## src/rtl/booth_div.sv

```systemverilog
// booth_div: sequential signed restoring divider with truncating quotient/remainder and dbz/ovf flags
module booth_div #(
  parameter int DW = 15,
  parameter int VW = 8
) (
  input  logic          clk,
  input  logic          rst,
  input  logic          start,
  input  logic [DW-1:0] dividend,
  input  logic [VW-1:0] divisor,
  output logic          busy,
  output logic          done,
  output logic [DW-1:0] quotient,
  output logic [VW-1:0] remainder,
  output logic          dbz,
  output logic          ovf
);
  localparam int CW = $clog2(DW);
  typedef enum logic [1:0] {IDLE, PREP, CALC, FIX} state_t;
  state_t state, state_n;
  logic [DW-1:0] a, dq;
  logic [VW-1:0] b;
  logic [VW:0] rem, dv, sh, nx;
  logic [CW-1:0] cnt;
  logic ge, is_dbz, is_ovf, q_neg;
  // rem[VW] is always clear in practice; folding it into ge keeps the compare exact for the full shifted value
  assign sh = {rem[VW-1:0], dq[DW-1]};
  assign nx = sh - dv;
  assign ge = rem[VW] | (sh >= dv);
  assign is_dbz = b == '0;
  assign is_ovf = a == {1'b1, {(DW-1){1'b0}}} && b == '1;
  assign q_neg = a[DW-1] ^ b[VW-1];
  // state register
  always_ff @(posedge clk or posedge rst)
    if (rst) state <= IDLE;
    else state <= state_n;
  // next-state: divide-by-zero skips the iteration phase
  always_comb begin
    state_n = state;
    state_n = state == IDLE ? (start ? PREP : IDLE) :
              state == PREP ? (is_dbz ? FIX : CALC) :
              state == CALC ? (cnt == CW'(DW-1) ? FIX : CALC) : IDLE;
  end
  // datapath: capture, magnitude prep, one quotient bit per cycle, sign fix-up
  always_ff @(posedge clk or posedge rst)
    if (rst) begin
      a <= '0;
      b <= '0;
      dq <= '0;
      rem <= '0;
      dv <= '0;
      cnt <= '0;
      busy <= 1'b0;
      done <= 1'b0;
      quotient <= '0;
      remainder <= '0;
      dbz <= 1'b0;
      ovf <= 1'b0;
    end else begin
      done <= 1'b0;
      case (state)
        IDLE: if (start) begin
          a <= dividend;
          b <= divisor;
          busy <= 1'b1;
        end
        PREP: begin
          dq <= a[DW-1] ? -a : a;
          dv <= b[VW-1] ? -{1'b1, b} : {1'b0, b};
          rem <= '0;
          cnt <= '0;
        end
        CALC: begin
          rem <= ge ? nx : sh;
          dq <= {dq[DW-2:0], ge};
          cnt <= cnt + 1'b1;
        end
        default: begin
          done <= 1'b1;
          busy <= 1'b0;
          dbz <= is_dbz;
          ovf <= is_ovf;
          quotient <= is_dbz ? '0 : is_ovf ? {1'b0, {(DW-1){1'b1}}} : q_neg ? -dq : dq;
          remainder <= is_dbz || is_ovf ? '0 : a[DW-1] ? -rem[VW-1:0] : rem[VW-1:0];
        end
      endcase
    end
endmodule
```

## config.mk

```make
export PLATFORM = asap7
export DESIGN_NAME = booth_div
export DESIGN_NICKNAME = d
export VERILOG_FILES = /design/src/rtl/booth_div.sv
export SDC_FILE = /design/constraint.sdc
export NUM_CORES = 1
export LEC_CHECK = 0
export ABC_AREA = 0
export BUFFER_PORTS_ARGS = -buffer_cell BUFx2_ASAP7_75t_R
export CAP_MARGIN = 20
export CORE_MARGIN = 1
export CORE_UTILIZATION = 50
export CORNER = TC
export DETAILED_ROUTE_END_ITERATION = 6
export GPL_ROUTABILITY_DRIVEN = 1
export PLACE_DENSITY_LB_ADDON = 0.1
export REMOVE_ABC_BUFFERS = 1
export SYNTH_ARGS = -nofsm -noshare
export SYNTH_HDL_FRONTEND = slang
export SYNTH_SLANG_ARGS = --single-unit
```

## constraint.sdc

```tcl
# times in ps, capacitances in fF
create_clock -name clk -period 740 [get_ports clk]
set_input_delay 74 -clock clk [delete_from_list [all_inputs] [get_ports clk]]
set_output_delay 74 -clock clk [all_outputs]
set_load 2 [all_outputs]
```

# --- After elaboration in Yosys (flattened, before gate mapping) ---
# Index checks and enable logic that the tools add are counted.
word_totals:
  elab_cells: 58
  ff_bits: 89
  in_bits: 26
  out_inout_bits: 27
classes:
  order_cmp: 1
  n_eq_ne: 6
  n_reduce_logical: 9
  mux: 20
  n_addsub: 6
  bitwise_logic: 3
ops:
  columns: ["cell", "n"]
  rows:
  - ["$mux W15", 4]
  - ["$neg A15 Y15", 2]
  - ["$pmux W15 S2", 1]
  - ["$mux W9", 2]
  - ["$pmux W9 S2", 1]
  - ["$mux W8", 2]
  - ["$eq A15 B15 Y1 const B", 1]
  - ["$ge A9 B9 Y1", 1]
  - ["$neg A9 Y9", 1]
  - ["$sub A9 B9 Y9", 1]
  - ["$eq A8 B8 Y1 const B", 1]
  - ["$logic_not A8 Y1", 1]
  - ["$neg A8 Y8", 1]
  - ["$pmux W4 S2", 1]
  - ["$mux W2", 3]
  - ["$mux W1", 5]
  - ["$add A4 B1 Y4 const B", 1]
  - ["$eq A4 B4 Y1 const B", 1]
  - ["$reduce_and A2 Y1", 2]
  - ["$reduce_or A3 Y1", 1]
  - ["$eq A2 B1 Y1 const B", 1]
  - ["$eq A2 B2 Y1 const B", 1]
  - ["$logic_not A2 Y1", 1]
  - ["$ne A2 B2 Y1 const B", 1]
  - ["other kinds (8)", 8]

# --- Longest topological paths before layout ---
# Gate-level depths: netlist of the first run.
logic_depth:
  word_depth: 5
  ltp_mapped: 10
  ltp_nobuf: 10

# --- Least setup slack after synthesis of the first run ---
# Ideal clock, no wire load.
synth_path:
  path_kind: "register to register"
  from: "register dv[1]"
  to: "register rem[8]"
  arrival_ps: 349.5
  setup_slack_ps: 371.6
  stages_incl_launch_ff: 10
  path_buffers: 0
  setup_ps: 18.9
  t_required_ps: 721.1
  period_less_slack_ps: 368.4
  path_cell_list: "DFFASRHQNx1 INVx1 FAx1 MAJx2 AO221x1 AO221x1 OA211x2 OR4x1 OA211x2 INVx1"
synth_via:
  elab_chain_len: 4
  elab_cells_between_ends: 5
  classes_between: "add/sub: 1; order compare: 1; mux: 2; bitwise: 1"
synth_lines:
  columns: ["item", "line", "text"]
  rows:
  - ["start: declaration", "23", "logic [VW:0] rem, dv, sh, nx;"]
  - ["start signal: assignment", "69", "dv <= b[VW-1] ? -{1'b1, b} : {1'b0, b};"]
  - ["$ge A9 B9 Y1", "29", "assign ge = rem[VW] | (sh >= dv);"]
  - ["$or A1 B1 Y1", "29", null]
  - ["$mux W9 *", "74", "rem <= ge ? nx : sh;"]
  - ["$pmux W9 S2 *", "61", "case (state)"]
  - ["end signal: assignment", "74", null]
  - ["end: declaration", "23", null]
# Every way passes the cells marked *; elsewhere a longest branch is shown, timed or not.
# A chain may end at the register's enable or synchronous reset.

# --- Worst setup path after layout of the first run ---
layout_path:
  from: "register state[1]"
  to: "register rem[8]"
layout_via:
  elab_chain_len: 2
  elab_cells_between_ends: 4
  classes_between: "eq/ne: 2; mux: 1; reduce/logical: 1"
layout_lines:
  columns: ["item", "line", "text"]
  rows:
  - ["start: declaration", "20", "state_t state, state_n;"]
  - ["start signal: assignment", "36", "else state <= state_n;"]
  - ["$eq A2 B2 Y1 / $eq A2 B1 Y1 (equally long branches)", "61", null]
  - ["$pmux W9 S2 / $reduce_bool A2 Y1 (equally long branches)", null, null]
# Several ways; a longest one is shown, not always the timed one.

==> metrics.txt, run 1 <==
hold_buf cts=0; register area share after synthesis=41.15%; DRC Markers=0; top post-synthesis cells by count=DFFASRHQNx1 (88), INVx1 (67), AO21x1 (58); Final Skew=4.261 ps; Fin. Hold Viols=0; required time of the worst setup path=788 ps; Slowest cell on crit path=DFFASRHQNx1; clock share of power=8.6%; Tot GR Track Use=8.000%; Post-CTS Setup Bufs=0; H-tree levels=3; clock period minus worst slack=498.2 ps; Sink Count=88; status=finished, final reports clean; diode count=0; Max Buffers Root-to-Sink=2; Syn. warnings=1; r2r startpoint=state[1]; clk slew on worst S/H paths=26 ps; final slew viol count=0; RSZ-0062 raised after global routing=false; synthesized instance count=571; final worst-path cycle share=67.33%; num ports=53; Crit path arrival time=546 ps; syn avg cell area=0.1420 um^2; Switch Pwr=between 0.4 and 0.5 mW; Starting Density=around 51%; design area=roughly 90 um^2; Routed WL=around 1400 um; Layout Cells excl Fill=~790; synth top area cells=DFFASRHQNx1 (41%), XNOR2x2 (9.1%), AO21x1 (6.3%); Setup TNS=0 ps; Area growth, synth to finish=11.51%; DR vias=5,306; PD cells=11,250 mW/mm^2; Pre-antenna DRT Iters=4; M3 WL=646 um; worst-path cell chain=INVx1, NAND2x1, NAND2x1, OA211x2, INVx1; Synth top area share=41.15%; Min-Delay Path Class=in2async; Die ar.=217.1 um^2; Worst path max stage delay=119 ps; Synth area leader=DFFASRHQNx1; Peak Freq=2007 MHz; Skew-Pair Late Insertion Delay=65 ps; count of state elements after synthesis=88; Setup crit end kind=flip-flop; WL/cell=1.762 um; gpl congestion=0.5531; GRT Residual Overflow=0; worst slew pin tran=~250 ps; CTS tree=built; headroom to the max-slew limit=23.21%; first-pass GRT wire length=2233 um; Placement Cell Area=88.57 um^2; Nets=715; Setup violations, final=0; Static Leak=about 56 nW; Yosys cell types=39; PortBufs=52; proportion of layout cells with a drive suffix above 1=31.02%; Reg power frac=about a third; WP buf/inv=2; M4 routed WL=roughly 120 um; CP Launch Point=state[1]; post-CTS sizing=0; Die H=roughly 15 um; total power=1.017 mW; core area=157.6 um^2; placement row count=46; DP HPWL=between 1000 and 1500 um; clock root buffer master=BUFx4; vias in the first global route=4,679; Synth Flop Type=DFFASRHQNx1; Sw Ratio=between 30% and 40%; Setup crit start kind=flip-flop; top-count cell post-synth=DFFASRHQNx1; mapped cell area=between 80 and 90 um^2; worst hold margin=roughly 23 ps; post-placement cell count=~770; critical setup path kind=reg2reg; via-per-instance ratio=6.759; CP Max Fanout=23; # fillers=888; Gate power share=59.5%; maximum VDD drop=2.299 mV; Routed Antenna Nets=0; DR iter-0 viols=150; fraction of registers with async set/reset=100.0%; Largest delay share family, worst path=simple AND/OR/NAND/NOR gates; Die W=14.73 um; largest net degree at the start of global routing=68; R2R Setup Slk=242 ps; M2 wire length=588 um; MaxCap Viol Count=0; CTS buffer count=9; Power Internal=about 0.62 mW
## cell type report
type / count / area [um^2] / share of cell area [%]
tie: 88 / 3.849 / 4.258
sequential: 88 / 33.36 / 36.90
clock inverter: 3 / 0.2770 / 0.3065
clock buffer: 13 / 1.545 / 1.710
multi-input combinational: 379 / 41.68 / 46.11
tap: 92 / 2.683 / 2.968
timing repair buffer: 55 / 4.053 / 4.484
inverter: 67 / 2.945 / 3.258
## stage by stage
stage,utilization [%],worst slack [ps]
floorplan,-,236.7
global placement,56.20,259.6
detailed placement,56.20,251.9
CTS,57.35,246.8
global route,57.35,220.3
finish,57.35,241.8
## state kept, by name, summed over array words and instances, names as in the netlist, 2 cells and up
signal and cells:
a 15, dq 15, quotient 15, rem 9
b 8, dv 8, remainder 8, cnt 4
state 2
## worst paths after layout
kind / end / depth (start not counted)
worst max-delay path: rem[8] / 5
worst min-delay path: ovf / 2
worst max register to register: rem[8] / 5
worst min register to register: remainder[0] / 2
max in group asynchronous: dv[1] / 3
min in group clk: b[3] / 2
## power by group through the flow
stage                     clock [mW]  sequential [mW]  combinational [mW]
after floorplan                    0            0.316               0.539
after global placement             0            0.327               0.600
after detailed placement           0            0.328               0.606
after CTS                     0.0891            0.324               0.607
after global routing          0.0940            0.330               0.633
final                         0.0878            0.324               0.605
## worst reg2reg max path, stage by stage, from the launching register on
cell and delay [ps]:
DFFASRHQNx1 119, INVx1 100, NAND2x1 119, NAND2x1 77
OA211x2 58, INVx1 9
## cells by family (layout without fill, tap and decap cells)
family / Yosys count / after routing / synth area share [%]
adders and majority gates: 6 / 6 / 1.061
AOI/OAI and AO/OA: 179 / 179 / 24.01
and+or+nand+nor: 140 / 140 / 15.67
other: 1 / 88 / 0.05396
DFF: 88 / 88 / 41.15
buffers and inverters: 103 / 138 / 7.374
xor gates and xnor gates: 54 / 54 / 10.68
## cell usage in the layout (no fill, tap or decap), types with 2 or more instances in the layout
cell / n
AND2x2: 13
AND3x1: 26
AND4x1: 3
AND4x2: 2
AND5x1: 2
AO21x1: 58
AO21x2: 10
AO221x1: 9
AO22x1: 5
AO32x1: 11
AOI21x1: 19
AOI221x1: 3
BUFx2: 53
BUFx3: 3
BUFx4: 9
BUFx8: 2
DFFASRHQNx1: 88
INVx1: 66
INVx4: 2
MAJx2: 5
NAND2x1: 45
NOR2x1: 20
OA211x2: 12
OA21x2: 34
OAI21x1: 7
OAI22x1: 10
OR2x2: 11
OR3x1: 8
OR4x1: 5
TIEHIx1: 88
XNOR2x2: 46
XOR2x2: 8
## per-layer routing
| metal | GRT usage [%] | vias to the layer above | share of wire, % |
|---|---|---|---|
| M7 | 0 | - | 0 |
| M6 | 0 | 0 | 0 |
| M5 | 2.297 | 0 | 2.0 |
| M4 | 2.279 | 27 | 8.6 |
| M3 | 14.85 | 244 | 47 |
| M2 | 20.01 | 2955 | 43 |
| M1 | - | 2080 | - |
Note: power is estimated with default switching activity, not from simulation.
==> inputs of run 2 (changes only) <==
ABC_AREA = 1   (was 0)
clock period = 410 ps   (was 740 ps; I/O delays follow)
==> metrics.txt, run 2 <==
status=finished, final reports clean; first-pass GRT wire length=2684 um (+20%); PortBufs=52 (unchanged); GRT Residual Overflow=0 (unchanged); M4 routed WL=129 um (+8.4%); PD cells=20,350 mW/mm^2 (+81%); Min-Delay Path Class=in2reg; worst slew pin tran=187.2 ps (-58.50 ps); Pre-antenna DRT Iters=4 (unchanged); gpl congestion=0.5545 (+0.25%); largest net degree at the start of global routing=39 (-43%); DR vias=5,773 (+8.8%); most common cell after layout, fill and taps aside=NOR2x1; Die H=15.05 um (+2.2%); final worst-path cycle share=82.54% (+15 points); Die W=15.05 um (+2.2%); maximum VDD drop=4.423 mV (+92%); CP Max Fanout=10 (-57%); Syn. warnings=1 (unchanged); Setup crit end kind=flip-flop; via-per-instance ratio=6.407 (-5.2%); Setup crit start kind=flip-flop; fraction of registers with async set/reset=100.0% (unchanged); Regs by FF count=a x15, dq x15, quotient x15; Setup violations, final=0 (unchanged); Yosys cell types=32 (-18%); DRC Markers=0 (unchanged); CTS buffer count=9 (unchanged); Routed WL=1605 um (+16%); Final Skew=4.333 ps (+0.07149 ps); DP HPWL=1241 um (+20%); post-placement cell count=862 (+12%); DR iter-0 viols=118 (-21%); Static Leak=59.83 nW (+6.4%); vias in the first global route=5,564 (+19%); Post-CTS Setup Bufs=0 (unchanged); mapped cell area=85.19 um^2 (+5.1%); Die ar.=226.6 um^2 (+4.4%); Sink Count=88 (unchanged); Nets=827 (+16%); RSZ-0062 raised after global routing=false; MaxCap Viol Count=0 (unchanged); Top Layer Used=M5; Fin. Hold Viols=0 (unchanged); Starting Density=50.51% (-0.92 points); Max Buffers Root-to-Sink=2 (unchanged); Layout Cells excl Fill=901 (+15%); clock root buffer master=BUFx4; top post-synthesis cells by count=NOR2x1 (98), DFFASRHQNx1 (88), INVx1 (88); core area=168.7 um^2 (+7.0%); clock period minus worst slack=338.4 ps (-159.8 ps); CTS tree=built; Synth top area share=39.16% (-2.0 points); syn avg cell area=0.1331 um^2 (-6.2%); final slew viol count=0 (unchanged); Peak Freq=2955 MHz (+47%); WL/cell=1.781 um (+1.1%); diode count=0 (unchanged); Routed Antenna Nets=0 (unchanged); final worst slack=71.60 ps (-170.2 ps); # fillers=936 (+5.4%); most frequent cells in the layout=NOR2x1 (98), DFFASRHQNx1 (88), TIEHIx1 (88); count of state elements after synthesis=88 (unchanged); clk slew on worst S/H paths=28 ps (+2 ps); register area share after synthesis=39.16% (-2.0 points); Skew-Pair Late Insertion Delay=65 ps (about the same); total power=1.998 mW (+96%); Area growth, synth to finish=15.20%; Tot GR Track Use=9.053% (+1.1 points); H-tree levels=3 (unchanged); headroom to the max-slew limit=41.49% (+18 points); required time of the worst setup path=456 ps (-332 ps); M3 WL=790 um (+22%); M2 wire length=658 um (+12%); pre-CTS setup slack=71.07 ps (-180.9 ps); Crit path arrival time=384 ps (-162 ps); R2R Setup Slk=72 ps (-170 ps); top-count cell post-synth=NOR2x1; placement row count=48 (+4.3%); num ports=53 (unchanged); proportion of layout cells with a drive suffix above 1=23.48% (-7.5 points); Synth area leader=DFFASRHQNx1; synth top area cells=DFFASRHQNx1 (39%), NOR2x1 (10%), AO21x1 (7.4%); Synth Flop Type=DFFASRHQNx1; synthesized instance count=640 (+12%); critical setup path kind=reg2reg
[run 2: cell types whose count changed after synthesis, sizes merged, moves of 16 or more]
| cell | delta |
|---|---|
| XOR2 | +27 |
| OA21 | -27 |
| OAI21 | +44 |
| XNOR2 | -33 |
| INV | +28 |
| NOR2 | +78 |
| NAND2 | +16 |
[run 2: logic make-up (layout without fill, tap and decap cells)]
| logic type | Yosys count | count (layout) | share of synthesized area, % |
|---|---|---|---|
| AND/OR/NAND/NOR | 208 | 208 | 22.32 |
| adder cells (fa/ha/maj) | 1 | 1 | 0.2396 |
| AO/OA/AOI/OAI | 174 | 174 | 21.91 |
| XOR/XNOR | 48 | 48 | 9.036 |
| buffers and inverters | 120 | 198 | 7.291 |
| flip-flops | 88 | 88 | 39.16 |
| other | 1 | 88 | 0.05134 |
[run 2: metal layers]
metal  vias up  global-route usage (%)
M1        2274                       -
M2        3196                   21.90
M3         274                   18.13
M4          29                   2.523
M5           0                   1.630
M6           0                       0
M7           -                       0
[run 2: cell type report]
class | count | area (um^2) | share of cell area, %
Tap cell | 96 | 2.799 | 2.852
Timing Repair Buffer | 87 | 6.634 | 6.760
Multi-Input combinational cell | 431 | 45.58 | 46.44
Clock inverter | 4 | 0.3499 | 0.3566
Inverter | 95 | 4.330 | 4.412
Sequential cell | 88 | 33.36 | 33.99
Tie cell | 88 | 3.849 | 3.922
Clock buffer | 12 | 1.239 | 1.263
[run 2: through the flow]
step	setup TNS, ps	hold slack (ps)	utilization, %	area (um^2)
floorplan	-779.7	48.91	-	87.10
global placement	0	57.79	56.25	94.87
detailed placement	0	57.68	56.25	94.87
CTS	0	6.012	58.19	98.14
global route	0	2.353	58.19	98.14
finish	0	8.233	58.19	98.14
[run 2: path summary, 6_finish.rpt]
| path | cells past startpoint | endpoint | startpoint |
|---|---|---|---|
| max reg2reg | 7 | rem[3] | rem[0] |
| min in group asynchronous | 2 | b[0] | rst |
| max in group asynchronous | 3 | a[5] | rst |
| min | 3 | a[6] | dividend[6] |
| min reg2reg | 1 | quotient[4] | quotient[4] |
| max | 7 | rem[3] | rem[0] |
[run 2: critical path: stages, from the launching register on]
cell         delay (ps)
DFFASRHQNx1         102
NAND2x1              41
NAND2x1              16
OAI21x1              22
AOI21x1              21
OAI21x1              63
NOR2x1               30
OAI21x1              17
[run 2: what timing repair did]
| item | in CTS | in global routing |
|---|---|---|
| hold endpoints to repair | 23 | 0 |
| resized for setup | 0 | 0 |
| hold buffers | 23 | 0 |
[run 2: where the power goes]
| group | switching (mW) | internal [mW] | total [mW] |
|---|---|---|---|
| registers | 0.156 | 0.408 | 0.563 |
| logic | 0.682 | 0.606 | 1.29 |
| clock network | 0.0885 | 0.0574 | 0.146 |
| total | 0.926 | 1.07 | 2.00 |
==> inputs of run 3 (changes only) <==
ABC_AREA = 0   (was 1)
clock period = 295 ps   (was 410 ps; I/O delays follow)
==> metrics.txt, run 3 (same netlist as run 1, synthesis figures left out) <==
status=complete, but fails checks; failing checks=negative setup slack; clock root buffer master=BUFx4; CTS buffer count=9 (unchanged); Static Leak=76.77 nW (+28%); worst slew pin tran=102.2 ps (-85.05 ps); final worst slack=-58.10 ps (-129.7 ps); DRC Markers=0 (unchanged); post-layout util=66.76% (+8.6 points); required time of the worst setup path=343 ps (-113 ps); Nets=876 (+5.9%); CP Max Fanout=2 (-8); Power Internal=1.808 mW (+69%); most frequent cells in the layout=BUFx2 (103), BUFx3 (98), DFFASRHQNx1 (88), TIEHIx1 (88), INVx1 (62); Top Usage Layer GRT=M2; Sw Ratio=37.71% (-8.7 points); GRT Residual Overflow=0 (unchanged); M4 Resource Use GR=2.705% (+0.18 points); DP HPWL=1168 um (-5.9%); # fillers=840 (-10%); Placement Cell Area=97.67 um^2 (+3.0%); first-pass GRT wire length=2550 um (-5.0%); PD cells=27,580 mW/mm^2 (+36%); Routed WL=1554 um (-3.2%); R2R Setup Slk=-58 ps (-130 ps); vias in the first global route=5,608 (+0.79%); Sink Count=88 (unchanged); Reg power frac=23.6% (-4.6 points); Setup crit start kind=flip-flop; DR iter-0 viols=154 (+31%); final slew viol count=0 (unchanged); Tot GR Track Use=9.075% (+0.021 points); DR vias=6,024 (+4.3%); gpl congestion=0.5385 (-2.9%); Skew-Pair Late Insertion Delay=66 ps (about the same); worst hold margin=15.16 ps (+6.931 ps); H-tree levels=3 (unchanged); Final Skew=5.257 ps (+0.9247 ps); Area growth, synth to finish=29.80%; via-per-instance ratio=6.368 (-0.62%); M2 Use GR=21.88% (about the same); GRT M3 Usage=17.94% (-0.19 points); MaxCap Viol Count=0 (unchanged); design area=105.2 um^2 (+7.2%); largest net degree at the start of global routing=66 (+69%); num ports=53 (unchanged); Routed Antenna Nets=0 (unchanged); clock period minus worst slack=353.1 ps (+14.69 ps); Layout Cells excl Fill=946 (+5.0%); Die W=14.73 um (-2.1%); Crit path arrival time=401 ps (+17 ps); PortBufs=52 (unchanged); Max Buffers Root-to-Sink=2 (unchanged); core area=157.6 um^2 (-6.6%); Setup violations, final=35 (+35); Min-Delay Path Class=in2reg; Regs by FF count=a x15, dq x15, quotient x15; clk slew on worst S/H paths=28 ps (about the same); placement row count=46 (-4.2%); critical setup path kind=reg2reg; Pre-antenna DRT Iters=4 (unchanged); RSZ-0062 raised after global routing=true; Switch Pwr=1.094 mW (+18%); WL/cell=1.643 um (-7.8%); diode count=0 (unchanged); Gate power share=68.7% (+4.2 points); Die H=14.73 um (-2.1%); proportion of layout cells with a drive suffix above 1=44.96% (+21 points); Peak Freq=2832 MHz (-4.2%); Fin. Hold Viols=0 (unchanged); Die ar.=217.1 um^2 (-4.2%); Setup crit end kind=flip-flop; most common cell after layout, fill and taps aside=BUFx2; post-placement cell count=867 (+0.58%); final worst-path cycle share=119.7% (+37 points); headroom to the max-slew limit=68.06% (+27 points); Starting Density=51.43% (+0.92 points); CTS tree=built; maximum VDD drop=6.907 mV (+56%); clock share of power=7.6% (+0.3 points)
[run 3: changes by cell type in the layout (fill, tap and decap cells not counted), sizes merged, moves of 16 or more]
cell   previous run  this run
BUF              99       228
OAI21            51         7
NAND2            61        45
XNOR2            13        46
NOR2             98        20
INV              99        70
OA21              7        35
XOR2             35         8
[run 3: worst paths after layout]
kind | endpoint | depth (start not counted) | from
hold / removal | a[5] | 4 | dividend[5]
hold reg to reg | remainder[4] | 2 | remainder[4]
max in group asynchronous | dq[8] | 5 | rst
setup reg to reg | rem[8] | 10 | dv[0]
min in group asynchronous | ovf | 4 | rst
setup / recovery | rem[8] | 10 | dv[0]
[run 3: final cells by class]
type | count | area, um^2 | share of cell area (%)
sequential | 88 | 33.36 | 31.70
timing repair buffer | 215 | 18.30 | 17.39
tap | 92 | 2.683 | 2.550
tie | 88 | 3.849 | 3.658
clock inverter | 3 | 0.2770 | 0.2633
multi-input combinational | 380 | 42.17 | 40.07
inverter | 67 | 3.047 | 2.896
clock buffer | 13 | 1.545 | 1.469
[run 3: per-layer routing]
metal	part of all wire [%]	up-vias	wire (um)
M1	-	2404	-
M2	40	3344	627
M3	48	253	753
M4	9.5	23	147
M5	1.7	0	26
M6	0	0	0
M7	0	-	0
[run 3: power by group through the flow]
stage | logic, mW | clock network [mW] | registers, mW
floorplan | 1.35 | 0 | 0.792
global placement | 1.90 | 0 | 0.692
detailed placement | 1.93 | 0 | 0.696
CTS | 1.97 | 0.225 | 0.685
global route | 2.08 | 0.235 | 0.697
finish | 1.99 | 0.222 | 0.686
[run 3: metrics by stage]
step	power, mW	TNS [ps]	worst slack (ps)
after floorplan	2.144	-11975	-208.3
after global placement	2.595	-1036	-54.57
after detailed placement	2.621	-1156	-61.42
after CTS	2.880	-1447	-60.42
after global routing	3.014	-1716	-67.80
final	2.902	-1465	-58.10
[run 3: what timing repair did]
item | in CTS | in global routing
hold buffers | 50 | 0
endpoints found under the hold margin | 46 | 0
gates cloned | 3 | 1
resized for setup | 6 | 20
pin swaps | 12 | 33
setup buffers | 6 | 7
setup endpoints to repair | 34 | 37
[run 3: critical path, stage by stage (launching register included)]
cell and delay (ps):
DFFASRHQNx1 64, INVx1 16, AND2x2 23, FAx1 23
MAJx2 36, AO221x1 32, AO221x1 29, OA211x2 37
OR4x1 33, OA211x2 36, INVx1 9
